## config.mk

```make
export PLATFORM = ihp-sg13g2
export DESIGN_NAME = riva_vldu_rtracker
export DESIGN_NICKNAME = d
export VERILOG_FILES = /design/src/rtl/riva_pkg.sv /design/src/rtl/riva_fifo.sv /design/src/rtl/riva_vldu_rtracker.sv
export SDC_FILE = /design/constraint.sdc
export NUM_CORES = 1
export LEC_CHECK = 0
export BUFFER_PORTS_ARGS = -buffer_cell sg13g2_buf_1
export CAP_MARGIN = 30
export CORE_ASPECT_RATIO = 2
export CORE_UTILIZATION = 30
export DETAILED_ROUTE_END_ITERATION = 10
export PLACE_DENSITY_LB_ADDON = 0.1
export REMOVE_ABC_BUFFERS = 1
export SYNTH_ARGS = -nofsm -noshare
export SYNTH_HDL_FRONTEND = slang
export SYNTH_SLANG_ARGS = --single-unit
```

## constraint.sdc

```tcl
create_clock -name clk_i -period 1.52 [get_ports clk_i]
set_input_delay 0.152 -clock clk_i [delete_from_list [all_inputs] [get_ports clk_i]]
set_output_delay 0.152 -clock clk_i [all_outputs]
set_load 0.05 [all_outputs]
```

## src/rtl/riva_pkg.sv

```systemverilog
// Shared types and constants for the RIVA vector load path.
// No logic beyond a pure helper function; widths derive from DLEN.
package riva_pkg;

  localparam int unsigned DLEN                   = 128;
  localparam int unsigned DlenB                  = DLEN / 8;
  localparam int unsigned DlenBLog2              = $clog2(DlenB);
  localparam int unsigned AddrWidth              = 32;
  localparam int unsigned VaddrgenInsnQueueDepth = 4;

  typedef struct packed {
    logic [AddrWidth-1:0] addr;
    logic [2:0]           size;
    logic [7:0]           len;
    logic                 is_load;
    logic                 is_exception;
  } addrgen_axi_req_t;

  typedef struct packed {
    logic [DLEN-1:0]      data;
    logic [DlenBLog2-1:0] start_byte;
    logic [DlenBLog2:0]   nbytes;
    logic                 last;
    logic                 exc;
  } vldu_beat_t;

  // Only the bus-offset bits of the address matter once a burst is queued.
  typedef struct packed {
    logic [DlenBLog2-1:0] addr_off;
    logic [2:0]           size;
    logic [7:0]           len;
    logic                 exc;
  } rtrk_entry_t;

  function automatic logic [DlenBLog2:0] beat_bytes(input logic [2:0] size);
    return (DlenBLog2 + 1)'(1) << size;
  endfunction

endpackage

```

## src/rtl/riva_fifo.sv

```systemverilog
// Generic registered FIFO: push visible at the head one cycle later, no fall-through.
// Push is refused while full and pop is ignored while empty; full/empty are register-derived.
module riva_fifo #(
  parameter type         T     = logic,
  parameter int unsigned Depth = 4
) (
  input  logic clk_i,
  input  logic rst_ni,
  input  logic push,
  input  T     wdata,
  input  logic pop,
  output T     rdata,
  output logic full,
  output logic empty
);

  localparam int unsigned Aw = $clog2(Depth);

  T           mem [Depth];
  logic [Aw:0] wptr_q, rptr_q;
  logic        do_push, do_pop;

  assign empty   = (wptr_q == rptr_q);
  assign full    = (wptr_q[Aw] != rptr_q[Aw]) && (wptr_q[Aw-1:0] == rptr_q[Aw-1:0]);
  assign do_push = push & ~full;
  assign do_pop  = pop & ~empty;
  assign rdata   = mem[rptr_q[Aw-1:0]];

  always_ff @(posedge clk_i or negedge rst_ni) begin
    if (!rst_ni) begin
      wptr_q <= '0;
      rptr_q <= '0;
    end else begin
      if (do_push) wptr_q <= wptr_q + 1'b1;
      if (do_pop)  rptr_q <= rptr_q + 1'b1;
    end
  end

  always_ff @(posedge clk_i) begin
    if (do_push) mem[wptr_q[Aw-1:0]] <= wdata;
  end

endmodule

```

## src/rtl/riva_vldu_rtracker.sv

```systemverilog
// Annotates AXI R beats with byte offset/count/last from queued AR descriptors; zero-latency R path.
// R and descriptor backpressure: r_ready follows beat_ready while a load heads the queue; desc_ready = !full.
module riva_vldu_rtracker
  import riva_pkg::*;
#(
  parameter int unsigned DescDepth    = VaddrgenInsnQueueDepth,
  parameter int unsigned AxiDataWidth = DLEN
) (
  input  logic                    clk_i,
  input  logic                    rst_ni,
  input  addrgen_axi_req_t        desc_i,
  input  logic                    desc_valid_i,
  output logic                    desc_ready_o,
  input  logic [AxiDataWidth-1:0] r_data_i,
  input  logic                    r_last_i,
  input  logic                    r_valid_i,
  output logic                    r_ready_o,
  output vldu_beat_t              beat_o,
  output logic                    beat_valid_o,
  input  logic                    beat_ready_i,
  output logic                    idle_o,
  output logic                    err_o
);

  rtrk_entry_t          in_entry, head;
  logic                 fifo_full, fifo_empty, fifo_push, fifo_pop;
  logic                 head_vld, data_vld, beat_fire, first_beat, beat_last;
  logic [7:0]           beat_cnt_q;
  logic [DlenBLog2-1:0] cur_off_q, start_byte;
  logic [DlenBLog2:0]   size_bytes, misalign, nbytes;
  logic                 err_q;
  logic                 unused_addr_hi;

  assign unused_addr_hi = ^desc_i.addr[AddrWidth-1:DlenBLog2];

  assign in_entry.addr_off = desc_i.addr[DlenBLog2-1:0];
  assign in_entry.size     = desc_i.size;
  assign in_entry.len      = desc_i.len;
  assign in_entry.exc      = desc_i.is_exception;

  // Non-load descriptors are acknowledged but never queued.
  assign desc_ready_o = ~fifo_full;
  assign fifo_push    = desc_valid_i & ~fifo_full & desc_i.is_load;

  riva_fifo #(
    .T     (rtrk_entry_t),
    .Depth (DescDepth)
  ) u_desc_fifo (
    .clk_i  (clk_i),
    .rst_ni (rst_ni),
    .push   (fifo_push),
    .wdata  (in_entry),
    .pop    (fifo_pop),
    .rdata  (head),
    .full   (fifo_full),
    .empty  (fifo_empty)
  );

  assign head_vld = ~fifo_empty;
  assign data_vld = head_vld & ~head.exc;

  always_comb begin
    size_bytes = beat_bytes(head.size);
    misalign   = {1'b0, head.addr_off} & (size_bytes - (DlenBLog2 + 1)'(1));
    first_beat = (beat_cnt_q == 8'd0);
    // The first beat of a burst starts at the address itself, possibly mid-element.
    start_byte = first_beat ? head.addr_off : cur_off_q;
    nbytes     = first_beat ? (size_bytes - misalign) : size_bytes;
    beat_last  = (beat_cnt_q == head.len);

    r_ready_o    = beat_ready_i & data_vld;
    beat_valid_o = head_vld & (head.exc | r_valid_i);
    beat_fire    = r_valid_i & r_ready_o;
    fifo_pop     = (beat_fire & beat_last) | (head_vld & head.exc & beat_ready_i);

    beat_o = '0;
    if (beat_valid_o) begin
      if (head.exc) begin
        beat_o.last = 1'b1;
        beat_o.exc  = 1'b1;
      end else begin
        beat_o.data       = r_data_i;
        beat_o.start_byte = start_byte;
        beat_o.nbytes     = nbytes;
        beat_o.last       = beat_last;
      end
    end
  end

  always_ff @(posedge clk_i or negedge rst_ni) begin
    if (!rst_ni) begin
      beat_cnt_q <= '0;
      cur_off_q  <= '0;
      err_q      <= 1'b0;
    end else begin
      if (beat_fire) begin
        beat_cnt_q <= beat_last ? 8'd0 : beat_cnt_q + 8'd1;
        // Truncation to the offset width gives the wrap around the bus width.
        cur_off_q  <= start_byte + nbytes[DlenBLog2-1:0];
      end
      if ((beat_fire && (r_last_i != beat_last)) || (r_valid_i && fifo_empty))
        err_q <= 1'b1;
    end
  end

  assign idle_o = fifo_empty & (beat_cnt_q == 8'd0);
  assign err_o  = err_q;

endmodule

```

## ihp-sg13g2_excerpts/config.mk

```make
# Some lines of ihp-sg13g2/config.mk
# A value set with ?= is a default, which the design's own settings replace.
export DONT_USE_CELLS += \
sg13g2_lgcp_1 \
sg13g2_sighold \
sg13g2_slgcp_1 \
sg13g2_dfrbp_2
export IO_PLACER_V ?= Metal2
export IO_PLACER_H ?= Metal3
export CORE_MARGIN ?= 17.5
export PLACE_DENSITY ?= 0.65
export MIN_ROUTING_LAYER    ?= Metal2
export MAX_ROUTING_LAYER    ?= Metal5
```

## ihp-sg13g2_excerpts/tech.lef

```lef
# Some lines of ihp-sg13g2/lef/sg13g2_tech.lef
LAYER Metal1
  TYPE ROUTING ;
  DIRECTION HORIZONTAL ;
  PITCH 0.42 ;
  WIDTH 0.16 ;
END Metal1
LAYER Metal2
  TYPE ROUTING ;
  DIRECTION VERTICAL ;
  PITCH 0.48 ;
  WIDTH 0.20 ;
END Metal2
LAYER Metal3
  TYPE ROUTING ;
  DIRECTION HORIZONTAL ;
  PITCH 0.42 ;
  WIDTH 0.20 ;
END Metal3
LAYER Metal4
  TYPE ROUTING ;
  DIRECTION VERTICAL ;
  PITCH 0.48 ;
  WIDTH 0.20 ;
END Metal4
LAYER Metal5
  TYPE ROUTING ;
  DIRECTION HORIZONTAL ;
  PITCH 0.42 ;
  WIDTH 0.20 ;
END Metal5
# Some lines of ihp-sg13g2/lef/sg13g2_stdcell.lef
SITE CoreSite
  CLASS CORE ;
  SIZE 0.48 BY 3.78 ;
END CoreSite
```

## ihp-sg13g2_excerpts/setRC.tcl

```tcl
# Some lines of ihp-sg13g2/setRC.tcl
# kohm/um and pF/um, for estimates until the routed wires are extracted.
set_layer_rc -layer Metal2 -resistance 2.53519E-03 -capacitance 1.69121E-04
set_layer_rc -layer Metal3 -resistance 1.54329E-03 -capacitance 1.82832E-04
set_layer_rc -layer Metal4 -resistance 6.31424E-04 -capacitance 1.66454E-04
set_layer_rc -layer Metal5 -resistance 6.84051E-04 -capacitance 8.57431E-05
set_wire_rc -signal -resistance 2.07259E-03 -capacitance 1.73072E-04
set_wire_rc -clock -resistance 2.48603E-03 -capacitance 1.44812E-04
```

## ihp-sg13g2_excerpts/cells.lib

```liberty
/* An excerpt, not the whole library; the values are those that the flow read. Cells: for some kinds
   of gate, the type with the most instances after synthesis of the first run. Some cells of the
   worst setup path after layout of the first run are included. Some of that path's arcs have their
   delay table, with only the index points near the path's slews and loads. Where several tables fit
   an arc's edges, the slowest sets its delay; tables that set no delay on this path are left out.
   Everything else is left out. */
/* ihp-sg13g2/lib/sg13g2_stdcell_typ_1p20V_25C.lib */
library (sg13g2_stdcell_typ_1p20V_25C) {
  delay_model : table_lookup;
  capacitive_load_unit (1,pf);
  leakage_power_unit : "1pW";
  time_unit : "1ns";
  voltage_unit : "1V";
  nom_temperature : 25;
  nom_voltage : 1.2;
  operating_conditions (sg13g2_stdcell_typ_1p20V_25C) {
    process : 1;
    temperature : 25;
    voltage : 1.2;
  }
  lu_table_template (TIMING_DELAY_7x7ds1) {
    variable_1 : input_net_transition;
    variable_2 : total_output_net_capacitance;
  }
  cell (sg13g2_a21oi_2) {
    area : 14.5152;
    pin (Y) {
      direction : "output";
      function : "!((A1*A2)+B1)";
      timing () {
        related_pin : "A2";
        timing_sense : negative_unate;
        timing_type : combinational;
        cell_fall (TIMING_DELAY_7x7ds1) {
          index_1 ("0.0186, 0.0966");
          index_2 ("0.001, 0.0468");
          values ( \
            "0.0407251, 0.137925", \
            "0.0687005, 0.175312" \
          );
        }
      }
    }
    pin (A1) {
      direction : "input";
      capacitance : 0.00581304;
      rise_capacitance : 0.00575811;
      fall_capacitance : 0.00586796;
    }
    pin (A2) {
      direction : "input";
      capacitance : 0.00608028;
      rise_capacitance : 0.00617136;
      fall_capacitance : 0.0059892;
    }
    pin (B1) {
      direction : "input";
      capacitance : 0.00564011;
      rise_capacitance : 0.00578165;
      fall_capacitance : 0.00549856;
    }
  }
  cell (sg13g2_and2_1) {
    area : 9.072;
    cell_leakage_power : 137.61;
    pin (X) {
      direction : "output";
      function : "(A*B)";
    }
    pin (A) {
      direction : "input";
      capacitance : 0.00254256;
      rise_capacitance : 0.00254437;
      fall_capacitance : 0.00254074;
    }
    pin (B) {
      direction : "input";
      capacitance : 0.00253612;
      rise_capacitance : 0.0025895;
      fall_capacitance : 0.00248274;
    }
  }
  cell (sg13g2_buf_2) {
    area : 9.072;
    pin (X) {
      direction : "output";
      function : "A";
      timing () {
        related_pin : "A";
        timing_sense : positive_unate;
        timing_type : combinational;
        cell_rise (TIMING_DELAY_7x7ds1) {
          index_1 ("0.0186, 0.0966, 0.174, 0.3294");
          index_2 ("0.001, 0.0468, 0.078");
          values ( \
            "0.0560683, 0.126202, 0.169967", \
            "0.0935084, 0.164723, 0.20844", \
            "0.117733, 0.190429, 0.234213", \
            "0.152792, 0.229717, 0.272788" \
          );
        }
      }
    }
    pin (A) {
      direction : "input";
      capacitance : 0.00261926;
      rise_capacitance : 0.002663;
      fall_capacitance : 0.00257552;
    }
  }
  cell (sg13g2_buf_8) {
    area : 23.5872;
    pin (X) {
      direction : "output";
      function : "A";
      timing () {
        related_pin : "A";
        timing_sense : positive_unate;
        timing_type : combinational;
        cell_rise (TIMING_DELAY_7x7ds1) {
          index_1 ("0.0186, 0.0966, 0.174, 0.3294");
          index_2 ("0.001, 0.1872");
          values ( \
            "0.0558704, 0.128711", \
            "0.0936785, 0.167695", \
            "0.118276, 0.194256", \
            "0.153844, 0.234287" \
          );
        }
      }
    }
    pin (A) {
      direction : "input";
      capacitance : 0.00856578;
      rise_capacitance : 0.00870885;
      fall_capacitance : 0.00842272;
    }
  }
  cell (sg13g2_dfrbpq_1) {
    area : 48.9888;
    cell_leakage_power : 510.516;
    pin (Q) {
      direction : "output";
      function : "IQ";
    }
    pin (CLK) {
      direction : "input";
      capacitance : 0.00276968;
      rise_capacitance : 0.00296935;
      fall_capacitance : 0.00253673;
    }
    pin (D) {
      direction : "input";
      capacitance : 0.00141962;
      rise_capacitance : 0.00140953;
      fall_capacitance : 0.00142972;
    }
    pin (RESET_B) {
      direction : "input";
      capacitance : 0.00508666;
      rise_capacitance : 0.00509659;
      fall_capacitance : 0.00507838;
    }
    ff (IQ,IQN) {
      clear : "RESET_B'";
      clocked_on : "CLK";
      next_state : "D";
    }
  }
  cell (sg13g2_dfrbpq_2) {
    area : 50.8032;
    pin (Q) {
      direction : "output";
      function : "IQ";
      timing () {
        related_pin : "CLK";
        timing_sense : non_unate;
        timing_type : rising_edge;
        cell_rise (TIMING_DELAY_7x7ds1) {
          index_1 ("0.0186, 0.0966");
          index_2 ("0.001, 0.0468, 0.078");
          values ( \
            "0.167479, 0.239245, 0.282804", \
            "0.205028, 0.276785, 0.320311" \
          );
        }
      }
    }
    pin (CLK) {
      direction : "input";
      capacitance : 0.00277906;
      rise_capacitance : 0.00297907;
      fall_capacitance : 0.00254571;
    }
    pin (D) {
      direction : "input";
      capacitance : 0.00142328;
      rise_capacitance : 0.00141333;
      fall_capacitance : 0.00143324;
    }
    pin (RESET_B) {
      direction : "input";
      capacitance : 0.00513072;
      rise_capacitance : 0.00514108;
      fall_capacitance : 0.00512209;
    }
    ff (IQ,IQN) {
      clear : "RESET_B'";
      clocked_on : "CLK";
      next_state : "D";
    }
  }
  cell (sg13g2_mux2_1) {
    area : 18.144;
    cell_leakage_power : 246.339;
    pin (X) {
      direction : "output";
      function : "(!S*A0)+(S*A1)";
    }
    pin (A0) {
      direction : "input";
      capacitance : 0.00278055;
      rise_capacitance : 0.00282301;
      fall_capacitance : 0.00273808;
    }
    pin (A1) {
      direction : "input";
      capacitance : 0.00288461;
      rise_capacitance : 0.0029269;
      fall_capacitance : 0.00284232;
    }
    pin (S) {
      direction : "input";
      capacitance : 0.00505031;
      rise_capacitance : 0.00509659;
      fall_capacitance : 0.00500403;
    }
  }
  cell (sg13g2_mux4_1) {
    area : 38.1024;
    pin (X) {
      direction : "output";
      function : "(A0*(!S0*!S1))+(A1*(S0*!S1))+(A2*(!S0*S1))+(A3*(S0*S1))";
      timing () {
        related_pin : "S0";
        timing_sense : negative_unate;
        timing_type : combinational;
        when : "(A2 * !A3 * S1)";
        cell_fall (TIMING_DELAY_7x7ds1) {
          index_1 ("0.0186, 0.0966, 0.174");
          index_2 ("0.001, 0.0234");
          values ( \
            "0.194835, 0.275779", \
            "0.234428, 0.315231", \
            "0.259685, 0.3404" \
          );
        }
      }
    }
    pin (A0) {
      direction : "input";
      capacitance : 0.0027824;
      rise_capacitance : 0.00282588;
      fall_capacitance : 0.00273892;
    }
    pin (A1) {
      direction : "input";
      capacitance : 0.00275974;
      rise_capacitance : 0.00280055;
      fall_capacitance : 0.00271894;
    }
    pin (A2) {
      direction : "input";
      capacitance : 0.00278105;
      rise_capacitance : 0.0028228;
      fall_capacitance : 0.0027393;
    }
    pin (A3) {
      direction : "input";
      capacitance : 0.00284281;
      rise_capacitance : 0.00288339;
      fall_capacitance : 0.00280222;
    }
    pin (S0) {
      direction : "input";
      capacitance : 0.00824878;
      rise_capacitance : 0.00983066;
      fall_capacitance : 0.0066669;
    }
    pin (S1) {
      direction : "input";
      capacitance : 0.00501805;
      rise_capacitance : 0.0050733;
      fall_capacitance : 0.0049628;
    }
  }
  cell (sg13g2_nor3_2) {
    area : 16.3296;
    pin (Y) {
      direction : "output";
      function : "!(A+B+C)";
      timing () {
        related_pin : "B";
        timing_sense : negative_unate;
        timing_type : combinational;
        cell_rise (TIMING_DELAY_7x7ds1) {
          index_1 ("0.0186, 0.0966, 0.174");
          index_2 ("0.001, 0.0468, 0.078");
          values ( \
            "0.0646975, 0.269395, 0.406645", \
            "0.0892436, 0.298488, 0.43628", \
            "0.103805, 0.324675, 0.46273" \
          );
        }
      }
    }
    pin (A) {
      direction : "input";
      capacitance : 0.00575969;
      rise_capacitance : 0.00569391;
      fall_capacitance : 0.00582547;
    }
    pin (B) {
      direction : "input";
      capacitance : 0.0057518;
      rise_capacitance : 0.00575015;
      fall_capacitance : 0.00575344;
    }
    pin (C) {
      direction : "input";
      capacitance : 0.00557185;
      rise_capacitance : 0.00574315;
      fall_capacitance : 0.00540054;
    }
  }
  cell (sg13g2_o21ai_1) {
    area : 9.072;
    cell_leakage_power : 126.64;
    pin (Y) {
      direction : "output";
      function : "!((A1+A2)*B1)";
    }
    pin (A1) {
      direction : "input";
      capacitance : 0.00337155;
      rise_capacitance : 0.00346418;
      fall_capacitance : 0.00327892;
    }
    pin (A2) {
      direction : "input";
      capacitance : 0.0033406;
      rise_capacitance : 0.00352754;
      fall_capacitance : 0.00315366;
    }
    pin (B1) {
      direction : "input";
      capacitance : 0.00320963;
      rise_capacitance : 0.00329962;
      fall_capacitance : 0.00311964;
    }
  }
  cell (sg13g2_xnor2_1) {
    area : 14.5152;
    pin (Y) {
      direction : "output";
      function : "!(A^B)";
      timing () {
        related_pin : "B";
        timing_sense : positive_unate;
        timing_type : combinational;
        when : "A";
        cell_fall (TIMING_DELAY_7x7ds1) {
          index_1 ("0.0186, 0.0966");
          index_2 ("0.001, 0.0234, 0.039");
          values ( \
            "0.0719399, 0.16319, 0.226812", \
            "0.103958, 0.197621, 0.261463" \
          );
        }
      }
    }
    pin (A) {
      direction : "input";
      capacitance : 0.00562179;
      rise_capacitance : 0.00565498;
      fall_capacitance : 0.0055886;
    }
    pin (B) {
      direction : "input";
      capacitance : 0.00508831;
      rise_capacitance : 0.00510961;
      fall_capacitance : 0.00506701;
    }
  }
}
```

# [Yosys cells after proc, flatten, opt, wreduce, memory -nomap -nowiden]
# Memory sizes are Yosys's and may differ from the RTL's.
# Cells that the tools add are included.
[classes] n_reduce_logical=5 n_shift=1 div_mod_pow=0 magnitude_cmp=0 mul=0 n_bitwise=18 n_eq_ne=5 n_addsub=6 n_mux=9
[op_table] operator="$mux 139" n=1
[op_table] operator="$mux 137" n=1
[op_table] operator="$and 1x1->1" n=12
[op_table] operator="$add 8x1->8 const B" n=1
[op_table] operator="$eq 8x8->1" n=1
[op_table] operator="$logic_not 8->1" n=1
[op_table] operator="$mux 8" n=1
[op_table] operator="$add 3x1->3 const B" n=2
[op_table] operator="$and 4x5->5" n=1
[op_table] operator="$mux 5" n=1
[op_table] operator="$shl 1x3->5 const A" n=1
[op_table] operator="$sub 5x1->5 const B" n=1
[op_table] operator="$sub 5x5->5" n=1
[op_table] operator="$add 4x4->4" n=1
[op_table] operator="$mux 1" n=4
[op_table] operator="$mux 4" n=1
[op_table] operator="$eq 3x3->1" n=1
[op_table] operator="$logic_and 1x1->1" n=3
[op_table] operator="$not 1->1" n=3
[op_table] operator="$eq 2x2->1" n=1
[op_table] operator="$ne 1x1->1" n=2
[op_table] operator="$or 1x1->1" n=2
[op_table] operator="$logic_or 1x1->1" n=1
[totals] rom_bits=0 wordCells=50 out_inout_bits=144 in_bits=179 latch_bits=0 n_memories=1 mem_bits_rw=64 register_bits=19
[mem_list] name="u_desc_fifo.mem" words=4 word_bits=16 read_ports=1 rd_clocked_by_memory_dff=0 wr=1 line_no="riva_fifo.sv:19" text="T mem [Depth];"

# [Logic depth before layout (Yosys ltp)]
# Gate-level depths: netlist of the first run.
[logic_depth] ltp_word=8 mapped_depth=11 mapped_depth_nobuf=7

# [Modules after synthesis]
# From an unflattened synthesis of the first run, not the netlist that was laid out.
[unflattened] cells_unflattened=515 hier_area_um2=9242.4
[by_module_without_submodules] mod="riva_fifo" seq_area_each_um2=3429.2 area_per_inst_um2=5706.3 instances=1 cells_each=194
[by_module_without_submodules] mod="riva_vldu_rtracker" seq_area_each_um2=636.9 area_per_inst_um2=3536.2 instances=1 cells_each=321

# [Worst setup path after synthesis of the first run]
# OpenSTA, ideal clock, no wires.
[synth_path] kind="register to register" from="register u_desc_fifo.rptr_q[0]" to="memory u_desc_fifo.mem[0][10] (netlist name)" slack_ps=-147 stages_incl_launch_ff=12 period_less_slack_ps=1667 t_arrival_ps=1546 required_ps=1398 setup_time_ps=122 path_cell_list="dfrbpq_1 buf_8 buf_16 xor2_1 nor2_1 nand2_1 and3_2 nor2b_1 nor2b_1 buf_2 buf_2 mux2_1"
[synth_via] elab_chain_len=8
[synth_lines] element="start: declaration" line_no="riva_fifo.sv:20" text="logic [Aw:0] wptr_q, rptr_q;"
[synth_lines] element="start signal: assignment" line_no="riva_fifo.sv:35" text="if (do_pop) rptr_q <= rptr_q + 1'b1;"
[synth_lines] element="$eq 2x2->1 *" line_no="riva_fifo.sv:24" text="assign full = (wptr_q[Aw] != rptr_q[Aw]) && (wptr_q[Aw-1:0] == rptr_q[Aw-1:0]);"
[synth_lines] element="$logic_and 1x1->1 *" line_no="riva_fifo.sv:24"
[synth_lines] element="$not 1->1 *"
[synth_lines] element="named net desc_ready_o" line_no="riva_vldu_rtracker.sv:13" text="output logic desc_ready_o,"
[synth_lines] element="$and 1x1->1 (2 in series)" line_no="riva_vldu_rtracker.sv:43" text="assign fifo_push = desc_valid_i & ~fifo_full & desc_i.is_load;"
[synth_lines] element="$and 1x1->1 *" line_no="riva_fifo.sv:25" text="assign do_push = push & ~full;"
[synth_lines] element="$mux 1 *" line_no="riva_fifo.sv:40" text="if (do_push) mem[wptr_q[Aw-1:0]] <= wdata;"
[synth_lines] element="$mux 1 (implied by the code) *" line_no="riva_fifo.sv:40"
[synth_lines] element="end: declaration" line_no="riva_fifo.sv:19"
# The timed path passes the listed nets; every way through them passes the cells marked *.

# [The excerpt's cells in the synthesized netlist of the first run]
[synth_cells_by_type] cell_type="and2_1" n=137 area_um2=1242.9
[synth_cells_by_type] cell_type="dfrbpq_1" n=83 area_um2=4066.1
[synth_cells_by_type] cell_type="mux2_1" n=65 area_um2=1179.4
[synth_cells_by_type] cell_type="o21ai_1" n=23 area_um2=208.7
[synth_cells_by_type] cell_type="buf_2" n=18 area_um2=163.3
[synth_cells_by_type] cell_type="xnor2_1" n=17 area_um2=246.8
[synth_cells_by_type] cell_type="mux4_1" n=16 area_um2=609.6
[synth_cells_by_type] cell_type="buf_8" n=6 area_um2=141.5
[synth_cells_by_type] cell_type="nor3_2" n=1 area_um2=16.3
[synth_cells_by_type] cell_type="a21oi_2" n=1 area_um2=14.5
[synth_cells_by_type] cell_type="types not in the excerpt (27)" n=144 area_um2=1398.9
[synth_cells_by_type] cell_type="total" n=511 area_um2=9287.9

# [Worst setup path after layout of the first run, arc by arc]
# With extracted wires. A load is pins plus wire; the timer also models wire resistance, so a delay can differ from the table's value at that load.
[layout_path_start] kind="register to output" launch_clock_arrival_ns=0.2792
[layout_arcs] cell_type="dfrbpq_2" pins="CLK to Q" edges="rise to rise" wire_delay_in_ns=0.0000 in_slew_ns=0.0266 fanout=2 load_pF=0.0288 arc_delay_ns=0.2146 out_arrival_ns=0.4938
[layout_arcs] cell_type="buf_8" pins="A to X" edges="rise to rise" wire_delay_in_ns=0.0004 in_slew_ns=0.0695 fanout=6 load_pF=0.0668 arc_delay_ns=0.1063 out_arrival_ns=0.6004
[layout_arcs] cell_type="buf_2" pins="A to X" edges="rise to rise" wire_delay_in_ns=0.0007 in_slew_ns=0.0464 fanout=1 load_pF=0.0121 arc_delay_ns=0.0865 out_arrival_ns=0.6877
[layout_arcs] cell_type="mux4_1" pins="S0 to X" edges="rise to fall" wire_delay_in_ns=0.0001 in_slew_ns=0.0362 fanout=4 load_pF=0.0220 arc_delay_ns=0.2794 out_arrival_ns=0.9672
[layout_arcs] cell_type="nor3_2" pins="B to Y" edges="fall to rise" wire_delay_in_ns=0.0004 in_slew_ns=0.1012 fanout=2 load_pF=0.0084 arc_delay_ns=0.1238 out_arrival_ns=1.0915
[layout_arcs] cell_type="buf_2" pins="A to X" edges="rise to rise" wire_delay_in_ns=0.0001 in_slew_ns=0.1020 fanout=4 load_pF=0.0205 arc_delay_ns=0.1254 out_arrival_ns=1.2170
[layout_arcs] cell_type="a21oi_2" pins="A2 to Y" edges="rise to fall" wire_delay_in_ns=0.0002 in_slew_ns=0.0537 fanout=1 load_pF=0.0057 arc_delay_ns=0.0638 out_arrival_ns=1.2810
[layout_arcs] cell_type="xnor2_1" pins="B to Y" edges="fall to fall" wire_delay_in_ns=0.0000 in_slew_ns=0.0402 fanout=1 load_pF=0.0068 arc_delay_ns=0.1045 out_arrival_ns=1.3856
[layout_arcs] cell_type="nor3_2" pins="B to Y" edges="fall to rise" wire_delay_in_ns=0.0000 in_slew_ns=0.0618 fanout=1 load_pF=0.0107 arc_delay_ns=0.1223 out_arrival_ns=1.5079
[layout_arcs] cell_type="buf_8" pins="A to X" edges="rise to rise" wire_delay_in_ns=0.0002 in_slew_ns=0.1029 fanout=1 load_pF=0.0560 arc_delay_ns=0.1170 out_arrival_ns=1.6251
[layout_path_end] t_arrival_ns=1.6262 required_ns=1.3680 slack_ns=-0.2582

==> results of run 1 <==
Yosys cell counts, drive strengths merged, types with 2 or more instances:
cell	count
and2	137
dfrbpq	83
mux2	66
buf	44
o21ai	23
nor2	19
a21oi	18
nand2	18
xnor2	17
mux4	16
or2	9
inv	7
nand2b	7
nand3	7
xor2	7
nor2b	6
nor4	5
a21o	4
nand4	4
and3	3
nand3b	3
a221oi	2
nor3	2
sequential cells by signal (all words and copies together), names as in the netlist:
register            flops
beat_cnt_q              8
cur_off_q               4
err_o                   1
u_desc_fifo.mem        64
u_desc_fifo.rptr_q      3
u_desc_fifo.wptr_q      3
cells by family after synthesis:
kind of cell           count (synthesis)  share of synthesized area
flip-flops                            83                     0.4378
other                                  1                  0.0007814
multiplexers                          82                     0.1948
buffers and inverters                 51                    0.06232
AO/OA/AOI/OAI                         48                    0.05040
AND/OR/NAND/NOR                      222                     0.2164
XOR/XNOR                              24                    0.03751
report_power, final:
group | switching (mW) | internal, mW | total [mW]
Sequential | 0.393 | 4.36 | 4.76
Combinational | 6.12 | 7.12 | 13.2
Clock | 0.723 | 1.58 | 2.31
Total | 7.23 | 13.1 | 20.3
placed cells by master, fill, tap and decap left out, types with 7 or more instances in the layout:
master and n:
buf_1 225, buf_8 188, and2_1 124, dfrbpq_1 82
mux2_1 65, tiehi 64, buf_16 31, buf_2 27
o21ai_1 23, xnor2_1 17, mux4_1 16, nand2_1 14
and2_2 13, nor2_2 11, a21oi_1 10, inv_1 8
a21oi_2 8, nor2_1 8, buf_4 8, xor2_1 7
nand3_1 7
timing repair:
item | in CTS | in global routing
setup buffers | 33 | 19
pin swaps | 60 | 45
endpoints found under the setup margin | 222 | 219
gates resized for setup | 88 | 73
worst paths after layout:
check	start	to	slack [ns]	depth (start not counted)
max	u_desc_fifo.rptr_q[0]	beat_o[6]	-0.26	9
min	desc_i[8]	u_desc_fifo.mem[0][7]	0.10	2
max reg2reg	u_desc_fifo.rptr_q[0]	cur_off_q[3]	-0.19	13
min reg2reg	err_o	err_o	0.29	1
max in group asynchronous	rst_ni	u_desc_fifo.rptr_q[2]	1.02	2
min in group asynchronous	rst_ni	u_desc_fifo.rptr_q[1]	0.23	1
metal layers:
metal	track usage	vias up	wire [µm]
Metal1	-	2742	-
Metal2	0.2185	2410	15440
Metal3	0.1477	107	15010
Metal4	0.002095	2	704
Metal5	0	-	21
worst register-to-register path, stage by stage (launching register included):
cell and delay (ns):
dfrbpq_2 0.21, buf_8 0.10, buf_2 0.08, mux4_1 0.26, nor3_2 0.07, buf_2 0.10
buf_1 0.07, buf_1 0.06, a221oi_1 0.15, buf_2 0.13, buf_1 0.09, nor4_2 0.04
o21ai_1 0.12, nand4_1 0.12
through the flow:
stage,hold slack (ns),utilization
2_1_floorplan,0.2490,-
3_3_place_gp,0.2755,0.4901
3_5_place_dp,0.2828,0.4901
4_1_cts,0.08516,0.5405
5_1_grt,0.08383,0.5666
6_report,0.1022,0.5666
cell type report:
type | count | area [µm²]
Sequential cell | 83 | 4068
Multi-Input combinational cell | 376 | 4815
Fill cell | 1578 | 13190
Clock buffer | 25 | 763.9
Tie cell | 64 | 464.5
Clock inverter | 3 | 16.33
Timing Repair Buffer | 454 | 7071
Inverter | 7 | 41.73
==> flow_metrics.tcl, run 1 <==
set metrics [dict create \
    overflow 0 \
    violations "negative setup slack" \
    ys_ff_latch 83 \
    grt_pass1_wl_mm 44.20 \
    cpPeakStageDelay_ns 0.28 \
    cts_tree "done" \
    status "finished, violations left" \
    cap_violations 0 \
    core-area_um2 30430 \
    dp.cells 938 \
    synth_top_area_cell "dfrbpq_1" \
    cts.sinks 83 \
    setup_viol 198 \
    crit_fanout 6 \
    required_ns 1.37 \
    skew_ns 0.004745 \
    drive_above_1_share 0.3043 \
    layout.nets 1190 \
    io_buffers 294 \
    die_y_um 283.8 \
    worst_slack_ns -0.2582 \
    fanout_violations 0 \
    powerDensity_nw_per_um2 1178 \
    end_kind "output port" \
    gp_congestion 0.6929 \
    n_antenna_cell 0 \
    critPathLaunchType "flip-flop" \
    path_clk_slew_ns 0.03 \
    wirelength_mm 31.17 \
    critPathTopFamily "buffers and inverters" \
    hold_buffers 0 \
    firstDrtPassIters 4 \
    clock_latency_ns 0.28 \
    track_usage 0.09003 \
    yosysWarningCount 1 \
    syn-instance-count 511 \
    grt_pass1_vias 5182 \
    fin_crit_sh 1.170 \
    period_minus_slack_ns 1.778 \
    max-slew-margin-rel 0.8947 \
    avgViaCountPerCell 5.199 \
    syn_avg_cell_area_um2 18.18 \
    ys_dominant_reg_cell "dfrbpq_1" \
    stdcell_count 1012 \
    drc 0 \
    taps 0 \
    initialDrtViolationCount 257 \
    cp_slowest_cell "mux4_1" \
    ys_seq_area_frac 0.4378 \
    dpl.hpwl_mm 26.59 \
    hold_viol 0 \
    synth_cell_types 37 \
    clk_path_buf_depth 3 \
    arrival_ns 1.63 \
    dp_slack_ns -0.2041 \
    die-area_um2 45250 \
    grt_max_degree 9 \
    cts.htree.levels 4 \
    initial_core_util 0.3052 \
    cts_buffers 25 \
    num_vias 5261 \
    final_area_um2 17240 \
    max_freq_mhz 562.4 \
    cp_cell_sequence "buf_8 -> buf_2 -> mux4_1 -> nor3_2 -> buf_2 -> a21oi_2 -> xnor2_1 -> nor3_2 -> buf_8" \
    clockRootBuffer "buf_8" \
    rsz0062_at_grt "true" \
    dieWidth_um 159.4 \
    fin_setup_tns_ns -29.68 \
    grt_antenna_before_repair 1 \
    tightestPinTransition_ns 0.2640 \
    ant_nets 0 \
    rows 65 \
    syn_to_final_growth_pct 85.62 \
    power.leakage_nw 1043 \
    yosysTopAreaCellShare 0.4378 \
    p_total_mw 20.30 \
    criticalPathCategory "flip-flop to output port" \
    dpl-instance-area_um2 14910 \
    syn_area_um2 9288 \
    ir_drop_mv 17.57 \
    wl_per_cell_um 30.80 \
    netlist_top_cells_area "dfrbpq_1 (44%), and2_1 (13%), mux2_1 (13%)" \
    ios 323 \
    hp-class "primary input to flip-flop" \
    cp_num_buf_inv 4 \
    report.final.slew_viol_count 0 \
]
No activity file was read; power rests on OpenSTA's default activity.
==> run 2: changes to the inputs <==
Settings changed: SKIP_CTS_REPAIR_TIMING set to 1.
==> flow_metrics.tcl, run 2 (synthesis gave the netlist of run 1 again) <==
set metrics [dict create \
    period_minus_slack_ns 1.829 \
    tightestPinTransition_ns 0.2603 \
    syn_to_final_growth_pct 79.76 \
    fin_crit_sh 1.203 \
    arrival_ns 1.68 \
    dp_slack_ns -0.2041 \
    end_kind "output port" \
    grt_antenna_before_repair 1 \
    clk_path_buf_depth 3 \
    power.leakage_nw 1058 \
    cts.htree.levels 4 \
    powerDensity_nw_per_um2 1187 \
    ios 323 \
    cts_tree "done" \
    largest_reg_flops 64 \
    dpl.hpwl_mm 26.59 \
    die-area_um2 45250 \
    status "finished, violations left" \
    track_usage 0.08751 \
    clock_latency_ns 0.28 \
    violations "negative setup slack" \
    worst_slack_ns -0.3089 \
    rsz0062_at_grt "true" \
    path_clk_slew_ns 0.03 \
    avgViaCountPerCell 5.214 \
    final_util 0.5487 \
    grt_pass1_vias 5053 \
    hp-class "primary input to flip-flop" \
    cts.sinks 83 \
    ir_drop_mv 18.45 \
    n_antenna_cell 0 \
    setup_viol 149 \
    report.final.slew_viol_count 0 \
    cap_violations 0 \
    clockRootBuffer "buf_8" \
    max_freq_mhz 546.8 \
    gp_congestion 0.6929 \
    crit_fanout 7 \
    wirelength_mm 30.69 \
    core-area_um2 30430 \
    required_ns 1.37 \
    final_cell_mix "buf_1 (232), buf_8 (189), and2_1 (127), dfrbpq_1 (82), mux2_1 (65)" \
    initialDrtViolationCount 289 \
    cts_buffers 25 \
    drive_above_1_share 0.2886 \
    drc 0 \
    overflow 0 \
    num_vias 5240 \
    grt_pass1_wl_mm 42.99 \
    fanout_violations 0 \
    firstDrtPassIters 4 \
    taps 0 \
    critPathLaunchType "flip-flop" \
    initial_core_util 0.3052 \
    criticalPathCategory "flip-flop to output port" \
    rows 65 \
    layout.nets 1183 \
    dieWidth_um 159.4 \
    hold_viol 0 \
    max-slew-margin-rel 0.8962 \
    skew_ns 0.005216 \
    ant_nets 0 \
    layout_commonest_cell "buf_1" \
    wl_per_cell_um 30.53 \
    die_y_um 283.8 \
    io_buffers 294 \
    grt_max_degree 9 \
]
==> run 2: changes by cell type in the layout (fill, tap and decap cells not counted), moves of 2 or more <==
cell     delta
buf_2       -3
nor4_2      -2
and2_1      +3
buf_16     -13
nor4_1      +2
a21oi_1     -2
buf_1       +7
and2_2      -3
a21oi_2     +2
==> run 2: worst max-delay path, cell delays in order (launching register included) <==
cell,delay [ns]
dfrbpq_2,0.21
buf_8,0.10
buf_1,0.09
mux4_1,0.32
nor2_2,0.11
nor2_2,0.06
a221oi_1,0.16
buf_2,0.15
buf_8,0.08
nor2_2,0.04
buf_8,0.09
==> run 2: metrics by stage <==
stage                     cell area [µm²]  power [mW]  hold WS, ns  std cells  setup TNS (ns)
after floorplan                      9204       9.709       0.2490        530         -352.20
after global routing                16700       20.63      0.08392       1005          -46.68
after global placement              14910       15.98       0.2755        938          -14.09
final                               16700       19.81       0.1044       1005          -26.95
after CTS                           15690       18.46      0.07877        966          -63.68
after detailed placement            14910       16.13       0.2828        938          -19.61
==> run 2: cell type report <==
class / count / area [µm²]
fill: 1623 / 13730
timing repair buffer: 447 / 6543
multi-input combinational: 376 / 4799
sequential: 83 / 4068
clock buffer: 25 / 763.9
tie: 64 / 464.5
inverter: 7 / 41.73
clock inverter: 3 / 16.33
==> run 2: per-layer routing <==
metal / vias to the layer above / routed length (µm) / GRT usage
Metal4: 2 / 813 / 0.0009974
Metal5: - / 21 / 0
Metal1: 2732 / - / -
Metal3: 114 / 14830 / 0.1462
Metal2: 2392 / 15020 / 0.2101
==> run 2: power by group <==
part / switching, mW / internal, mW / total (mW)
Clock: 0.718 / 1.58 / 2.30
Sequential: 0.384 / 4.36 / 4.75
Combinational: 6.05 / 6.72 / 12.8
Total: 7.15 / 12.7 / 19.8
==> run 2: worst paths after layout <==
check / startpoint / endpoint / slack [ns] / cells past startpoint
worst max-delay path: u_desc_fifo.rptr_q[0] / beat_o[4] / -0.31 / 10
worst min-delay path: desc_i[8] / u_desc_fifo.mem[0][7] / 0.10 / 2
worst max register to register: u_desc_fifo.rptr_q[0] / cur_off_q[2] / -0.20 / 12
worst min register to register: err_o / err_o / 0.29 / 1
max in group asynchronous: rst_ni / u_desc_fifo.rptr_q[0] / 1.02 / 2
min in group asynchronous: rst_ni / u_desc_fifo.rptr_q[1] / 0.24 / 1
